--- config.mk ---
export PLATFORM = ihp-sg13g2
export DESIGN_NAME = apb_timer_ch
export DESIGN_NICKNAME = d
export VERILOG_FILES = /design/src/rtl/apb_timer_ch.sv
export SDC_FILE = /design/constraint.sdc
export NUM_CORES = 1
export LEC_CHECK = 0
export BUFFER_PORTS_ARGS = -buffer_cell sg13g2_buf_2
export CORE_ASPECT_RATIO = 0.75
export CORE_MARGIN = 18
export CORE_UTILIZATION = 55
export DETAILED_ROUTE_END_ITERATION = 7
export HOLD_SLACK_MARGIN = 0.02
export PLACE_DENSITY = 0.77
export SLEW_MARGIN = 20
export SYNTH_ARGS = -nofsm -noshare
export SYNTH_HDL_FRONTEND = slang
export SYNTH_SLANG_ARGS = --single-unit
--- constraint.sdc ---
create_clock -name pclk -period 1.95 [get_ports pclk]
set_clock_uncertainty 0.2 [all_clocks]
set_input_delay 0.39 -clock pclk [delete_from_list [all_inputs] [get_ports pclk]]
set_output_delay 0.39 -clock pclk [all_outputs]
set_load 0.02 [all_outputs]
--- src/rtl/apb_timer_ch.sv ---
// APB timer channel: CNT_W-bit up/down counter with prescaler, auto-reload, sticky flags and level IRQ.
// Optional compare-match register and flag are built only when `TMR_CMP_MATCH_EN is defined.
module apb_timer_ch #(
  parameter int CNT_W  = 16,
  parameter int ADDR_W = 8
) (
  input  logic              pclk,
  input  logic              presetn,
  input  logic              psel,
  input  logic              penable,
  input  logic              pwrite,
  input  logic [ADDR_W-1:0] paddr,
  input  logic [CNT_W-1:0]  pwdata,
  output logic [CNT_W-1:0]  prdata,
  output logic              pready,
  output logic              pslverr,
  output logic              tmr_irq
);

`ifdef TMR_CMP_MATCH_EN
  localparam logic [2:0] FLAG_MASK = 3'b111;
`else
  localparam logic [2:0] FLAG_MASK = 3'b011;
`endif
  localparam logic [CNT_W-1:0] CNT_MAX = {CNT_W{1'b1}};

  logic [CNT_W-1:0] tdr_q, tcnt_q, tcnt_d;
  logic [2:0]       clk_sel_q, tsr_q, tsr_d, tier_q, flag_set;
  logic             en_q, dw_q, arl_q, load_q, irq_q;
  logic [7:0]       presc_q, presc_mask;
  logic             access, wr_en, tick, count_en, ovf_evt, udf_evt, cmp_evt;
  logic             sel_tdr, sel_tcr, sel_tsr, sel_tier, sel_tcnt, sel_tcmp, mapped;
`ifdef TMR_CMP_MATCH_EN
  logic [CNT_W-1:0] tcmp_q;
`endif

  assign access   = psel & penable;
  assign wr_en    = access & pwrite;
  assign sel_tdr  = (paddr == ADDR_W'(0));
  assign sel_tcr  = (paddr == ADDR_W'(1));
  assign sel_tsr  = (paddr == ADDR_W'(2));
  assign sel_tier = (paddr == ADDR_W'(3));
  assign sel_tcnt = (paddr == ADDR_W'(4));
`ifdef TMR_CMP_MATCH_EN
  assign sel_tcmp = (paddr == ADDR_W'(5));
`else
  assign sel_tcmp = 1'b0;
`endif
  assign mapped   = sel_tdr | sel_tcr | sel_tsr | sel_tier | sel_tcnt | sel_tcmp;

  assign pready  = 1'b1;
  assign pslverr = access & (~mapped | (pwrite & sel_tcnt));
  assign tmr_irq = irq_q;

  always_comb begin
    prdata = '0;
    if (access && !pwrite) begin
      if (sel_tdr)  prdata = tdr_q;
      if (sel_tcr)  prdata = CNT_W'({load_q, arl_q, dw_q, en_q, 1'b0, clk_sel_q});
      if (sel_tsr)  prdata = CNT_W'(tsr_q);
      if (sel_tier) prdata = CNT_W'(tier_q);
      if (sel_tcnt) prdata = tcnt_q;
`ifdef TMR_CMP_MATCH_EN
      if (sel_tcmp) prdata = tcmp_q;
`endif
    end
  end

  // Tick fires when the low clk_sel+1 prescaler bits are all ones: divide by 2^(clk_sel+1).
  assign presc_mask = 8'((9'd2 << clk_sel_q) - 9'd1);
  assign count_en   = en_q & ~load_q;
  assign tick       = count_en & ((presc_q & presc_mask) == presc_mask);

  always_comb begin
    tcnt_d  = tcnt_q;
    ovf_evt = 1'b0;
    udf_evt = 1'b0;
    if (load_q) begin
      tcnt_d = tdr_q;
    end else if (tick) begin
      if (!dw_q) begin
        if (tcnt_q == CNT_MAX) begin
          tcnt_d  = arl_q ? tdr_q : '0;
          ovf_evt = 1'b1;
        end else begin
          tcnt_d = tcnt_q + CNT_W'(1);
        end
      end else begin
        if (tcnt_q == '0) begin
          tcnt_d  = arl_q ? tdr_q : CNT_MAX;
          udf_evt = 1'b1;
        end else begin
          tcnt_d = tcnt_q - CNT_W'(1);
        end
      end
    end
  end

`ifdef TMR_CMP_MATCH_EN
  assign cmp_evt = tick & (tcnt_d == tcmp_q);
`else
  assign cmp_evt = 1'b0;
`endif
  assign flag_set = {cmp_evt, udf_evt, ovf_evt};

  // Software write-0-clear is applied first so a coincident hardware set wins.
  always_comb begin
    tsr_d = tsr_q;
    if (wr_en && sel_tsr) tsr_d = tsr_q & pwdata[2:0];
    tsr_d = (tsr_d | flag_set) & FLAG_MASK;
  end

  always_ff @(posedge pclk or negedge presetn) begin
    if (!presetn) begin
      tdr_q     <= '0;
      tcnt_q    <= '0;
      clk_sel_q <= '0;
      en_q      <= 1'b0;
      dw_q      <= 1'b0;
      arl_q     <= 1'b0;
      load_q    <= 1'b0;
      tsr_q     <= '0;
      tier_q    <= '0;
      presc_q   <= '0;
      irq_q     <= 1'b0;
`ifdef TMR_CMP_MATCH_EN
      tcmp_q    <= '0;
`endif
    end else begin
      tcnt_q  <= tcnt_d;
      tsr_q   <= tsr_d;
      presc_q <= count_en ? presc_q + 8'd1 : 8'd0;
      irq_q   <= |(tsr_q & tier_q);
      if (wr_en && sel_tdr) tdr_q <= pwdata;
      if (wr_en && sel_tcr) begin
        clk_sel_q <= pwdata[2:0];
        en_q      <= pwdata[4];
        dw_q      <= pwdata[5];
        arl_q     <= pwdata[6];
        load_q    <= pwdata[7];
      end
      if (wr_en && sel_tier) tier_q <= pwdata[2:0] & FLAG_MASK;
`ifdef TMR_CMP_MATCH_EN
      if (wr_en && sel_tcmp) tcmp_q <= pwdata;
`endif
    end
  end

endmodule

--- ihp-sg13g2_excerpts/config.mk ---
# From ihp-sg13g2/config.mk (excerpt)
# A value set with ?= is a default, which the design's own settings replace.
export DONT_USE_CELLS += \
sg13g2_lgcp_1 \
sg13g2_sighold \
sg13g2_slgcp_1 \
sg13g2_dfrbp_2
export MIN_ROUTING_LAYER    ?= Metal2
export MAX_ROUTING_LAYER    ?= Metal5
--- ihp-sg13g2_excerpts/tech.lef ---
# From ihp-sg13g2/lef/sg13g2_tech.lef (excerpt)
LAYER Metal2
  TYPE ROUTING ;
  DIRECTION VERTICAL ;
  PITCH 0.48 ;
  WIDTH 0.20 ;
END Metal2
LAYER Metal3
  TYPE ROUTING ;
  DIRECTION HORIZONTAL ;
  PITCH 0.42 ;
  WIDTH 0.20 ;
END Metal3
LAYER Metal4
  TYPE ROUTING ;
  DIRECTION VERTICAL ;
  PITCH 0.48 ;
  WIDTH 0.20 ;
END Metal4
LAYER Metal5
  TYPE ROUTING ;
  DIRECTION HORIZONTAL ;
  PITCH 0.42 ;
  WIDTH 0.20 ;
END Metal5
# From ihp-sg13g2/lef/sg13g2_stdcell.lef (excerpt)
SITE CoreSite
  CLASS CORE ;
  SIZE 0.48 BY 3.78 ;
END CoreSite
--- ihp-sg13g2_excerpts/setRC.tcl ---
# From ihp-sg13g2/setRC.tcl (excerpt)
# kohm/um and pF/um, for estimates until the routed wires are extracted.
set_layer_rc -layer Metal2 -resistance 2.53519E-03 -capacitance 1.69121E-04
set_layer_rc -layer Metal3 -resistance 1.54329E-03 -capacitance 1.82832E-04
set_layer_rc -layer Metal4 -resistance 6.31424E-04 -capacitance 1.66454E-04
set_layer_rc -layer Metal5 -resistance 6.84051E-04 -capacitance 8.57431E-05
set_wire_rc -signal -resistance 2.07259E-03 -capacitance 1.73072E-04
set_wire_rc -clock -resistance 2.48603E-03 -capacitance 1.44812E-04
--- ihp-sg13g2_excerpts/cells.lib ---
/* Parts of the Liberty data used for synthesis and timing (excerpt, values as in the source).
   Cells: for some kinds of gate, the type with the most instances after synthesis of the first run.
   Some cells of the worst setup path after synthesis of the first run are included. Delay tables
   are given for some arcs of that path, cut to the rows and columns near its slews and loads. Where
   several tables fit an arc's edges, the slowest sets its delay; tables that set no delay on this
   path are left out. Other cells, attributes and tables are omitted. */
/* ihp-sg13g2/lib/sg13g2_stdcell_typ_1p20V_25C.lib */
library (sg13g2_stdcell_typ_1p20V_25C) {
  delay_model : table_lookup;
  capacitive_load_unit (1,pf);
  leakage_power_unit : "1pW";
  time_unit : "1ns";
  voltage_unit : "1V";
  input_threshold_pct_fall : 50;
  input_threshold_pct_rise : 50;
  nom_temperature : 25;
  nom_voltage : 1.2;
  output_threshold_pct_fall : 50;
  output_threshold_pct_rise : 50;
  slew_lower_threshold_pct_fall : 20;
  slew_lower_threshold_pct_rise : 20;
  slew_upper_threshold_pct_fall : 80;
  slew_upper_threshold_pct_rise : 80;
  operating_conditions (sg13g2_stdcell_typ_1p20V_25C) {
    process : 1;
    temperature : 25;
    voltage : 1.2;
  }
  lu_table_template (TIMING_DELAY_7x7ds1) {
    variable_1 : input_net_transition;
    variable_2 : total_output_net_capacitance;
  }
  cell (sg13g2_a22oi_1) {
    area : 10.8486;
    cell_leakage_power : 138.865;
    pin (Y) {
      direction : "output";
      function : "!((A1*A2)+(B1*B2))";
      timing () {
        related_pin : "A2";
        timing_sense : negative_unate;
        timing_type : combinational;
        when : "(A1 * B1)";
        cell_fall (TIMING_DELAY_7x7ds1) {
          index_1 ("0.0966, 0.174");
          index_2 ("0.001, 0.0234, 0.039");
          values ( \
            "0.0785711, 0.180684, 0.24529", \
            "0.0991092, 0.213344, 0.280313" \
          );
        }
      }
    }
    pin (A1) {
      direction : "input";
      capacitance : 0.00310361;
    }
    pin (A2) {
      direction : "input";
      capacitance : 0.00309569;
    }
    pin (B1) {
      direction : "input";
      capacitance : 0.00303787;
    }
    pin (B2) {
      direction : "input";
      capacitance : 0.00301539;
    }
  }
  cell (sg13g2_buf_1) {
    area : 7.2576;
    pin (X) {
      direction : "output";
      function : "A";
      timing () {
        related_pin : "A";
        timing_sense : positive_unate;
        timing_type : combinational;
        cell_rise (TIMING_DELAY_7x7ds1) {
          index_1 ("0.0186, 0.0966");
          index_2 ("0.001, 0.0234, 0.039, 0.0648");
          values ( \
            "0.0497009, 0.115315, 0.158891, 0.230819", \
            "0.0829743, 0.149228, 0.192875, 0.26469" \
          );
        }
      }
    }
    pin (A) {
      direction : "input";
      capacitance : 0.00226339;
    }
  }
  cell (sg13g2_buf_2) {
    area : 9.072;
    pin (X) {
      direction : "output";
      function : "A";
      timing () {
        related_pin : "A";
        timing_sense : positive_unate;
        timing_type : combinational;
        cell_fall (TIMING_DELAY_7x7ds1) {
          index_1 ("0.0186, 0.0966");
          index_2 ("0.001, 0.0468");
          values ( \
            "0.0610477, 0.122568", \
            "0.0973287, 0.160149" \
          );
        }
      }
    }
    pin (A) {
      direction : "input";
      capacitance : 0.00261926;
    }
  }
  cell (sg13g2_dfrbpq_1) {
    area : 48.9888;
    cell_leakage_power : 510.516;
    pin (Q) {
      direction : "output";
      function : "IQ";
    }
    pin (CLK) {
      direction : "input";
      capacitance : 0.00276968;
    }
    pin (D) {
      direction : "input";
      capacitance : 0.00141962;
    }
    pin (RESET_B) {
      direction : "input";
      capacitance : 0.00508666;
    }
    ff (IQ,IQN) {
      clear : "RESET_B'";
      clocked_on : "CLK";
      next_state : "D";
    }
  }
  cell (sg13g2_nand2_1) {
    area : 7.2576;
    cell_leakage_power : 81.2456;
    pin (Y) {
      direction : "output";
      function : "!(A*B)";
    }
    pin (A) {
      direction : "input";
      capacitance : 0.00288593;
    }
    pin (B) {
      direction : "input";
      capacitance : 0.00297812;
    }
  }
  cell (sg13g2_nand2b_1) {
    area : 9.072;
    pin (Y) {
      direction : "output";
      function : "!(!A_N*B)";
      timing () {
        related_pin : "B";
        timing_sense : negative_unate;
        timing_type : combinational;
        cell_fall (TIMING_DELAY_7x7ds1) {
          index_1 ("0.0186, 0.0966, 0.174");
          index_2 ("0.001, 0.0234");
          values ( \
            "0.0378554, 0.132506", \
            "0.0611691, 0.167966", \
            "0.0754259, 0.198831" \
          );
        }
      }
    }
    pin (A_N) {
      direction : "input";
      capacitance : 0.00224218;
    }
    pin (B) {
      direction : "input";
      capacitance : 0.00302537;
    }
  }
  cell (sg13g2_nor2_1) {
    area : 7.2576;
    cell_leakage_power : 82.9235;
    pin (Y) {
      direction : "output";
      function : "!(A+B)";
    }
    pin (A) {
      direction : "input";
      capacitance : 0.00304068;
    }
    pin (B) {
      direction : "input";
      capacitance : 0.00291906;
    }
  }
  cell (sg13g2_nor2_2) {
    area : 10.8864;
    pin (Y) {
      direction : "output";
      function : "!(A+B)";
      timing () {
        related_pin : "B";
        timing_sense : negative_unate;
        timing_type : combinational;
        cell_rise (TIMING_DELAY_7x7ds1) {
          index_1 ("0.0186, 0.0966");
          index_2 ("0.001, 0.0234");
          values ( \
            "0.0310609, 0.0993172", \
            "0.0515849, 0.133242" \
          );
        }
      }
    }
    pin (A) {
      direction : "input";
      capacitance : 0.00580332;
    }
    pin (B) {
      direction : "input";
      capacitance : 0.00560432;
    }
  }
  cell (sg13g2_nor2b_1) {
    area : 9.072;
    pin (Y) {
      direction : "output";
      function : "!(A+!B_N)";
      timing () {
        related_pin : "B_N";
        timing_sense : positive_unate;
        timing_type : combinational;
        cell_rise (TIMING_DELAY_7x7ds1) {
          index_1 ("0.0966, 0.174");
          index_2 ("0.001, 0.0234");
          values ( \
            "0.105429, 0.236985", \
            "0.126989, 0.258726" \
          );
        }
      }
    }
    pin (A) {
      direction : "input";
      capacitance : 0.00292348;
    }
    pin (B_N) {
      direction : "input";
      capacitance : 0.00226593;
    }
  }
  cell (sg13g2_nor4_1) {
    area : 10.8864;
    pin (Y) {
      direction : "output";
      function : "!(A+B+C+D)";
      timing () {
        related_pin : "A";
        timing_sense : negative_unate;
        timing_type : combinational;
        cell_rise (TIMING_DELAY_7x7ds1) {
          index_1 ("0.0186, 0.0966");
          index_2 ("0.001, 0.0234");
          values ( \
            "0.11587, 0.382602", \
            "0.141161, 0.408673" \
          );
        }
      }
    }
    pin (A) {
      direction : "input";
      capacitance : 0.00298675;
    }
    pin (B) {
      direction : "input";
      capacitance : 0.003003;
    }
    pin (C) {
      direction : "input";
      capacitance : 0.00297233;
    }
    pin (D) {
      direction : "input";
      capacitance : 0.00283259;
    }
  }
  cell (sg13g2_o21ai_1) {
    area : 9.072;
    cell_leakage_power : 126.64;
    pin (Y) {
      direction : "output";
      function : "!((A1+A2)*B1)";
    }
    pin (A1) {
      direction : "input";
      capacitance : 0.00337155;
    }
    pin (A2) {
      direction : "input";
      capacitance : 0.0033406;
    }
    pin (B1) {
      direction : "input";
      capacitance : 0.00320963;
    }
  }
}
Cells and area after synthesis of the first run, for the excerpt's cell types.
Instances and area: dfrbpq_1 (count 52, area of all instances 2547.4 µm²); nor2_1 (count 48, area of all instances 348.4 µm²); o21ai_1 (count 47, area of all instances 426.4 µm²); nand2_1 (count 36, area of all instances 261.3 µm²); a22oi_1 (count 26, area of all instances 282.1 µm²); buf_1 (count 18, area of all instances 130.6 µm²); buf_2 (count 13, area of all instances 117.9 µm²); nand2b_1 (count 10, area of all instances 90.7 µm²); nor2b_1 (count 8, area of all instances 72.6 µm²); nor4_1 (count 6, area of all instances 65.3 µm²); nor2_2 (count 2, area of all instances 21.8 µm²); other types (26) (count 175, area of all instances 2159.1 µm²); total (count 441, area of all instances 6523.6 µm²).

Slew, load and delay along the worst setup path after synthesis of the first run. Ideal clock, no wire load.

Path type: input-to-output. Arrival at the input port: 0.3900 ns.

Arc by arc: nor4_1 (timing arc A to Y, edge in and out fall to rise, input transition 0.0000 ns, load capacitance 0.0023 pF, arc delay 0.1253 ns); nor2b_1 (timing arc B_N to Y, edge in and out rise to rise, input transition 0.1015 ns, load capacitance 0.0087 pF, arc delay 0.1521 ns); nand2b_1 (timing arc B to Y, edge in and out rise to fall, input transition 0.0903 ns, load capacitance 0.0026 pF, arc delay 0.0667 ns); buf_2 (timing arc A to X, edge in and out fall to fall, input transition 0.0375 ns, load capacitance 0.0228 pF, arc delay 0.0993 ns); nor2_2 (timing arc B to Y, edge in and out fall to rise, input transition 0.0478 ns, load capacitance 0.0174 pF, arc delay 0.0925 ns); buf_1 (timing arc A to X, edge in and out rise to rise, input transition 0.0924 ns, load capacitance 0.0315 pF, arc delay 0.1700 ns); a22oi_1 (timing arc A2 to Y, edge in and out rise to fall, input transition 0.1365 ns, load capacitance 0.0030 pF, arc delay 0.0988 ns); a21oi_1 (timing arc A2 to Y, edge in and out fall to rise, input transition 0.0584 ns, load capacitance 0.0200 pF, arc delay 0.1830 ns).

Arrival: 1.3777 ns. Data required time: 1.3600 ns. Setup slack: -0.0177 ns.

==> impl_metrics.tcl, run 1 <==
set metrics [dict create \
    diodes 0 \
    cts.htree.levels 3 \
    synthFlopType "dfrbpq_1" \
    die_area_sq_um 21100 \
    clk_latency_ps 240 \
    clkSlewWorstSetupHoldPaths_ps 50 \
    nFillCells 616 \
    num_vias 3562 \
    yosys_warnings 1 \
    cp_slowest_cell "nor2_2" \
    ys_seq_area_frac 0.390 \
    synth_seq_cells 52 \
    drt_first_pass_iters 5 \
    dpl.cell_count 509 \
    top_layer_used "Metal5" \
    die_y_um 130 \
    cts_root_buffer "buf_4" \
    seqCellArea_sq_um 2550 \
    syn_inst 441 \
    core-area_sq_um 11400 \
    place_congestion 0.537 \
    routedWlPerCell_um 27.1 \
    drt-total-wl_um 14400 \
    drt_iter0_markers 271 \
    endpoint_kind "primary output" \
    setup_ws_ps -84.5 \
    overflow 0 \
    start_util 0.574 \
    critPathKind "primary input to primary output" \
    grt_usage 0.0914 \
    route.metal3.wl_um 6760 \
    post-place-ws_ps -152 \
    cp_slowest_stage_delay_ps 160 \
    drv_cap 0 \
    crit_chain "buf_8 > nor4_2 > nor2b_2 > nand2b_1 > nor2_2 > buf_2 > a22oi_1 > a21oi_2 > buf_8" \
    drv_fanout 0 \
    wl_metal2_um 6750 \
    vdd_ir_drop_max_mv 12.1 \
    drive_gt1_frac 0.189 \
    hpwl_um 11000 \
    clock_path_buffers 2 \
    finalHoldViolations 0 \
    slew_headroom 0.871 \
    rsz0062_at_grt "yes" \
    max_freq_mhz 492 \
    critical_path.most_common_cell "buf_8" \
    drc 0 \
    final_common_cell "buf_1" \
    cp_max_fo 4 \
    layout_min_cycle_time_ps 2030 \
    stdcell_count 530 \
    syn_avg_cell_area_sq_um 14.8 \
    worstMarginPinSlew_ps 323 \
    syn_nets 470 \
    grt_pass1_wl_um 22600 \
    setup_viol 14 \
    ys_types 37 \
    arrival_ps 1440 \
    nets 557 \
    wl_metal4_um 832 \
    drv_slew 0 \
    port_buffers 46 \
    grt_pass1_vias 3517 \
    tap_cells 0 \
    die_w_um 162 \
    detail-route-antenna-nets 0 \
    antenna_found_initial 0 \
    power_density_nw_per_um2 267 \
    multiInputGateArea_sq_um 3420 \
    finalSetupTns_ps -536 \
    tritoncts "built" \
    cts.sinks 52 \
    holdWs_ps 108 \
    crit_required_ps 1360 \
    fin_crit_sh 1.04 \
    violations "negative setup slack" \
    area_delta_synth_final_pct 13.6 \
    io_pins 48 \
    rows 24 \
    cts_buffers 9 \
    grt_max_degree 9 \
    holdCritPathClass "primary input to flop" \
    syn-cell-area_sq_um 6520 \
    cp-start-kind "primary input" \
    power_leakage_nw 280 \
    layout_common_cells "54 x buf_1, 52 x dfrbpq_1, 52 x buf_2, 47 x o21ai_1, 45 x nor2_1" \
    outcome "complete, but fails checks" \
    post_drt_via_cell_ratio 6.72 \
]
[routing by layer]
layer   vias up  GRT usage
Metal5        -          0
Metal2     1621      0.217
Metal1     1766          -
Metal3      171      0.154
Metal4        4    0.00213
[flip-flops by register name, summed over array words and instances, names as in the netlist]
| signal | flops |
|---|---|
| tsr_q | 2 |
| arl_q | 1 |
| load_q | 1 |
| en_q | 1 |
| tcnt_q | 16 |
| tdr_q | 16 |
| clk_sel_q | 3 |
| dw_q | 1 |
| tmr_irq | 1 |
| presc_q | 8 |
| tier_q | 2 |
[logic make-up (layout without fill, tap and decap cells)]
kind of cell	after synthesis	count (layout)	synth area share
multiplexers	21	21	0.0584
AO/OA/AOI/OAI	114	114	0.176
flip-flops	52	52	0.390
buffers and inverters	61	150	0.0943
AND/OR/NAND/NOR	177	177	0.246
other	1	1	0.00111
XOR/XNOR	15	15	0.0334
[area by class of cell]
type	instances	area share
clock buffer	9	0.0176
clock inverter	4	0.00294
inverter	17	0.0125
multi-input combinational	327	0.462
sequential	52	0.344
tie	1	0.000979
timing repair buffer	120	0.160
[worst max-delay path: cells and delay by family]
family	cells	cell delay (ps)
AO/OA/AOI/OAI	2	200
buffers and inverters	3	310
AND/OR/NAND/NOR	4	550
[metrics by stage]
stage,utilization,area (sq um),total power [mW]
floorplan,-,6530,1.52
global placement,0.618,7030,1.57
detailed placement,0.618,7030,1.57
CTS,0.643,7300,1.98
global route,0.652,7410,2.03
finish,0.652,7410,1.98
[cell usage after synthesis (2+ instances only)]
library cell	instances	area share
a21o_1	7	0.014
a21oi_1	26	0.036
a221oi_1	8	0.018
a22oi_1	26	0.043
and2_1	3	0.0042
and3_1	3	0.0058
and4_1	3	0.0067
buf_1	18	0.020
buf_2	13	0.018
buf_4	6	0.013
buf_8	6	0.022
dfrbpq_1	52	0.39
inv_1	17	0.014
mux2_1	21	0.058
nand2_1	36	0.040
nand2b_1	10	0.014
nand3_1	18	0.025
nand3b_1	2	0.0039
nand4_1	11	0.018
nor2_1	48	0.053
nor2_2	2	0.0033
nor2b_1	8	0.011
nor3_1	11	0.015
nor3_2	3	0.0075
nor4_1	6	0.010
nor4_2	2	0.0067
o21ai_1	47	0.065
or2_1	3	0.0042
or3_1	3	0.0058
or4_1	2	0.0045
xnor2_1	5	0.011
xor2_1	10	0.022
[repair_timing]
| item | 4_1_cts | 5_1_grt |
|---|---|---|
| pin swaps | 5 | 8 |
| endpoints found under the setup margin | 16 | 18 |
| gates resized for setup | 13 | 11 |
| setup buffers | 4 | 5 |
| hold buffers | 0 | 0 |
[worst paths after layout]
kind                           start          to  slack (ps)  cells past startpoint
hold reg to reg            tier_q[0]     tmr_irq         130                      2
hold / removal             pwdata[9]    tdr_q[9]         110                      3
min in group asynchronous    presetn   tdr_q[14]         170                      1
max in group asynchronous    presetn  presc_q[3]         910                      3
setup reg to reg           tcnt_q[3]   tcnt_q[9]         140                      6
setup / recovery            paddr[6]   prdata[5]         -80                      9
[report_power, final]
part	switching, mW	total (mW)	internal [mW]
logic	0.0763	0.129	0.0530
registers	0.0143	1.43	1.42
clock network	0.241	0.418	0.177
total	0.332	1.98	1.65
Power figures use the tool's default switching activity.
==> run 2, diff against run 1 <==
--- a/config.mk
+++ b/config.mk
@@ -5,13 +5,14 @@
 export SDC_FILE = /design/constraint.sdc
 export NUM_CORES = 1
 export LEC_CHECK = 0
+export ABC_AREA = 1
 export BUFFER_PORTS_ARGS = -buffer_cell sg13g2_buf_2
 export CORE_ASPECT_RATIO = 0.75
 export CORE_MARGIN = 18
 export CORE_UTILIZATION = 55
 export DETAILED_ROUTE_END_ITERATION = 7
 export HOLD_SLACK_MARGIN = 0.02
-export PLACE_DENSITY = 0.77
+export PLACE_DENSITY = 0.76
 export SLEW_MARGIN = 20
 export SYNTH_ARGS = -nofsm -noshare
 export SYNTH_HDL_FRONTEND = slang
==> run 2 against run 1 <==
Compared with the run above:
- the flow still finishes with violations (negative setup slack)
- first-iteration DRC count decreased by 10%
- non-clock buffer count increased by 13
- via count increased by 13%
- synthesized cell count is 28% higher
- sequential cell count unchanged
- critical endpoint is now tcnt_q[0]
- largest power group unchanged
- highest routed layer unchanged
==> impl_metrics.tcl, run 2 <==
set metrics [dict create \
    antenna_found_initial 0 \
    hpwl_um 12000 \
    cp_max_fo 3 \
    die_y_um 134 \
    synthMostInstantiatedCell "nand2_1" \
    syn_inst 563 \
    core-area_sq_um 12200 \
    endpoint_kind "flop" \
    holdWs_ps 102 \
    diodes 0 \
    crit_chain "inv_1 > nand3_1 > nor3_2 > nand3_1 > nor3_2 > nand3_1 > buf_2 > nor3_2 > nand3_1 > nand2b_1 > nand2_2 > nor2_2 > nand2_2 > nand2_2 > nand2_2" \
    max_freq_mhz 509 \
    finalSetupTns_ps -39.5 \
    tap_cells 0 \
    routedWlPerCell_um 22.4 \
    power_density_nw_per_um2 275 \
    grt_pass1_vias 3924 \
    cp_slowest_stage_delay_ps 200 \
    detail-route-antenna-nets 0 \
    yosys_warnings 1 \
    place_area_sq_um 7550 \
    outcome "complete, but fails checks" \
    critPathBufInv 2 \
    vdd_ir_drop_max_mv 9.34 \
    cp_slowest_cell "dfrbpq_2" \
    cts.sinks 52 \
    yosys-top-cells-count "170 x nand2_1, 69 x inv_1, 56 x a21oi_1, 52 x dfrbpq_1, 35 x nor2_1" \
    synth_seq_cells 52 \
    power_leakage_nw 300 \
    drc 0 \
    cts_buffers 9 \
    ys_types 32 \
    synthFlopType "dfrbpq_1" \
    num_vias 4026 \
    yosysTopAreaCell "dfrbpq_1" \
    final_common_cell "nand2_1" \
    crit_required_ps 1890 \
    yosys.area.top_type_share 0.364 \
    setup_viol 3 \
    grt_pass1_wl_um 23800 \
    port_buffers 46 \
    clock_path_buffers 2 \
    place_congestion 0.497 \
    drt_first_pass_iters 5 \
    design_area_sq_um 8050 \
    clk_latency_ps 240 \
    post_drt_via_cell_ratio 5.93 \
    grt_max_degree 9 \
    drv_cap 0 \
    die_w_um 166 \
    synth_area_leaders "dfrbpq_1 36%, nand2_1 18%, a21oi_1 7.3%" \
    finalPower_mw 2.21 \
    layout_min_cycle_time_ps 1970 \
    critPathKind "flop to flop" \
    io_pins 48 \
    cts_hold_buf 0 \
    setup_ws_ps -15.5 \
    overflow 0 \
    drv_slew 0 \
    grt_usage 0.0929 \
    drive_gt1_frac 0.228 \
    arrival_ps 1900 \
    die_area_sq_um 22200 \
    cts_root_buffer "buf_4" \
    finalHoldViolations 0 \
    start_util 0.572 \
    rsz0062_at_grt "yes" \
    rows 25 \
    drt_iter0_markers 244 \
    layout_common_cells "149 x nand2_1, 70 x inv_1, 68 x buf_1, 59 x buf_2, 51 x a21oi_1" \
    holdCritPathClass "flop to flop" \
    drt-total-wl_um 15200 \
    top_regs "tcnt_q (16), tdr_q (16), presc_q (8)" \
    dpl.cell_count 652 \
    cts.htree.levels 3 \
    ys_seq_area_frac 0.364 \
    violations "negative setup slack" \
    stdcell_count 679 \
    drv_fanout 0 \
    fin_crit_sh 1.01 \
    cp-start-kind "flop" \
    cp_top_family "simple AND/OR/NAND/NOR gates" \
    area_delta_synth_final_pct 14.9 \
    clkSlewWorstSetupHoldPaths_ps 60 \
    syn_nets 592 \
    syn-cell-area_sq_um 7000 \
    syn_avg_cell_area_sq_um 12.4 \
    worstMarginPinSlew_ps 311 \
    tritoncts "built" \
    nets 703 \
    slew_headroom 0.876 \
]
## run 2: what timing repair did
| item | 4_1_cts | 5_1_grt |
|---|---|---|
| setup endpoints to repair | 15 | 33 |
| pin swaps | 0 | 10 |
| gates resized for setup | 12 | 42 |
| setup buffers | 0 | 11 |
## run 2: final cells by class
cell class / count / area, sq um
Fill cell: 659 / 4200
Multi-Input combinational cell: 404 / 3680
Sequential cell: 52 / 2550
Timing Repair Buffer: 133 / 1210
Inverter: 73 / 421
Clock buffer: 12 / 152
Clock inverter: 4 / 21.8
Tie cell: 1 / 7.26
## run 2: path summary, 6_finish.rpt
path                            cells past startpoint       start  slack (ps)    endpoint
worst max-delay path                               15   tcnt_q[2]         -20   tcnt_q[0]
worst min-delay path                                1  presc_q[0]         100  presc_q[0]
worst max register to register                     15   tcnt_q[2]         -20   tcnt_q[0]
worst min register to register                      1  presc_q[0]         100  presc_q[0]
max in group asynchronous                           3     presetn         880   tcnt_q[7]
min in group asynchronous                           1     presetn         180       arl_q
## run 2: per-stage QoR
| step | worst slack (ps) | utilization |
|---|---|---|
| floorplan | -13.7 | - |
| global placement | -32.2 | 0.617 |
| detailed placement | -89.4 | 0.617 |
| CTS | -5.09 | 0.637 |
| global route | -96.1 | 0.657 |
| finish | -15.5 | 0.657 |
## run 2: kinds of logic (layout without fill, tap and decap cells)
family	after synthesis	count (layout)	synth area share
other cells	1	1	0.00104
flops	52	52	0.364
buf+inv	106	222	0.131
xor+xnor	8	8	0.0166
simple gates	285	285	0.331
compound gates	110	110	0.154
mux	1	1	0.00259
## run 2: worst reg2reg max path: stages (launching register included)
cell and delay (ps):
dfrbpq_2 200, inv_1 50, nand3_1 130, nor3_2 110, nand3_1 160, nor3_2 120
nand3_1 130, buf_2 120, nor3_2 80, nand3_1 180, nand2b_1 90, nand2_2 60
nor2_2 70, nand2_2 60, nand2_2 40, nand2_2 40
## run 2: power breakdown
group          total [mW]  internal [mW]  switching, mW
Sequential           1.46           1.44         0.0210
Combinational       0.304          0.118          0.187
Clock               0.449          0.194          0.254
Total                2.21           1.75          0.462
## run 2: layer usage
layer	vias up	wire, um	global-route usage
Metal1	2057	-	-
Metal2	1798	7280	0.225
Metal3	163	7040	0.153
Metal4	8	786	0.00105
Metal5	-	103	0.00188
==> run 3, diff against run 2 <==
==> constraint.sdc (replaced) <==
create_clock -name pclk -period 2.5 [get_ports pclk]
set_clock_uncertainty 0.2 [all_clocks]
set_input_delay 0.5 -clock pclk [delete_from_list [all_inputs] [get_ports pclk]]
set_output_delay 0.5 -clock pclk [all_outputs]
set_load 0.02 [all_outputs]
==> run 3 against run 2 <==
Compared with the run above:
- the flow now finishes without violations
- global-route usage is 0.20 points lower
- register-to-register slack better by 270 ps
- count of clock-buffer cells in the layout is 3 lower
- routed wire length is 3.3% lower
==> impl_metrics.tcl, run 3 (same netlist as run 2, synthesis figures left out) <==
set metrics [dict create \
    layout_common_cells "170 x nand2_1, 73 x inv_1, 56 x a21oi_1, 52 x dfrbpq_1, 48 x buf_2" \
    overflow 0 \
    hpwl_um 11700 \
    die_area_sq_um 22200 \
    holdCritStartpoint "presc_q[0]" \
    tritoncts "built" \
    crit_required_ps 1800 \
    drt_first_pass_iters 4 \
    post-place-ws_ps 85.1 \
    setup_ws_ps 185 \
    clkSlewWorstSetupHoldPaths_ps 50 \
    cts_root_buffer "buf_4" \
    io_pins 48 \
    final_common_cell "nand2_1" \
    post_drt_via_cell_ratio 6.04 \
    critPathKind "primary input to primary output" \
    wl_metal2_um 6980 \
    grt_pass1_vias 3808 \
    drv_slew 0 \
    min_path_cells 1 \
    max_freq_mhz 432 \
    rsz0062_at_grt "no" \
    clock_path_buffers 2 \
    finalHoldViolations 0 \
    top_regs "tcnt_q (16), tdr_q (16), presc_q (8)" \
    drv_cap 0 \
    worstMarginPinSlew_ps 355 \
    port_buffers 46 \
    drc 0 \
    endpoint_kind "primary output" \
    die_y_um 134 \
    post-cts-setup-buffer-count 0 \
    routedWlPerCell_um 23.3 \
    power_leakage_nw 326 \
    num_vias 3817 \
    drt-total-wl_um 14700 \
    nets 659 \
    min_to "presc_q[0]" \
    cts.htree.levels 3 \
    wl_metal4_um 572 \
    reg2reg_slack_ps 250 \
    finalSetupTns_ps 0 \
    drive_gt1_frac 0.158 \
    cts_resized 0 \
    diodes 0 \
    core-area_sq_um 12200 \
    cts.sinks 52 \
    route.metal3.wl_um 7150 \
    detail-route-antenna-nets 0 \
    r2r_start "tcnt_q[1]" \
    antenna_found_initial 0 \
    vdd_ir_drop_max_mv 2.50 \
    die_w_um 166 \
    place_congestion 0.502 \
    drv_fanout 0 \
    finalPower_mw 1.66 \
    clk_latency_ps 240 \
    rows 25 \
    slew_headroom 0.858 \
    r2r_end "tcnt_q[8]" \
    fin_crit_sh 0.926 \
    outcome "completed" \
    power_density_nw_per_um2 223 \
    cp_max_fo 8 \
    drt_iter0_markers 204 \
    grt_usage 0.0909 \
    grt_max_degree 9 \
    layout_min_cycle_time_ps 2310 \
    cts_buffers 9 \
    r2r_cells 15 \
    grt_pass1_wl_um 23400 \
    holdCritPathClass "flop to flop" \
    tap_cells 0 \
    cts_hold_buf 0 \
    arrival_ps 1610 \
    start_util 0.572 \
    setup_viol 0 \
    cp-start-kind "primary input" \
    area_delta_synth_final_pct 6.27 \
    nFillCells 708 \
]
==> run 3: cell types whose count changed in the layout (fill, tap and decap cells not counted), sizes merged <==
| cell | before | now |
|---|---|---|
| buf | 145 | 98 |
==> run 3: metrics by stage <==
step / hold WS (ps) / instances / util / cell area (sq um)
6_report: 93.7 / 632 / 0.608 / 7440
3_5_place_dp: 84.6 / 619 / 0.594 / 7280
4_1_cts: 99.3 / 632 / 0.607 / 7430
5_1_grt: 111 / 632 / 0.608 / 7440
2_1_floorplan: 58.6 / 563 / - / 7000
3_3_place_gp: 85.7 / 619 / 0.594 / 7280
==> run 3: where the power goes <==
group | internal, mW | switching [mW] | total, mW
Sequential | 1.12 | 0.0159 | 1.14
Clock | 0.138 | 0.188 | 0.326
Combinational | 0.0661 | 0.128 | 0.195
==> run 3: layout make-up <==
type / count / area [sq um] / share of cell area
tie cells: 1 / 7.26 / 0.000975
flip-flops and latches: 52 / 2550 / 0.342
multi-input cells: 404 / 3550 / 0.476
clock buffers: 9 / 131 / 0.0176
inverters: 73 / 408 / 0.0549
clock inverters: 4 / 21.8 / 0.00293
repair buffers: 89 / 782 / 0.105
==> run 3: worst max path at each step <==
stage	endpoint	slack, ps	start
3_3_place_gp	prdata[13]	130	paddr[4]
4_1_cts	prdata[13]	70	paddr[4]
6_report	prdata[8]	190	paddr[4]
3_5_place_dp	prdata[13]	90	paddr[4]
5_1_grt	tcnt_q[7]	10	tcnt_q[1]
2_1_floorplan	prdata[13]	260	paddr[4]
==> run 3: routing by layer <==
layer   up-vias  GRT usage  part of all wire
Metal4        0   0.000421             0.039
Metal3      114      0.156              0.49
Metal2     1734      0.215              0.47
Metal1     1969          -                 -
Metal5        -          0                 0
==> run 3: worst max-delay path, stage by stage <==
cell and delay [ps]:
buf_2 60, or2_1 110, nor4_2 150, nand2_1 130
inv_1 60, nand2_1 60, inv_1 100, buf_8 110
buf_8 80, a22oi_1 70, nor2_1 70, buf_2 110
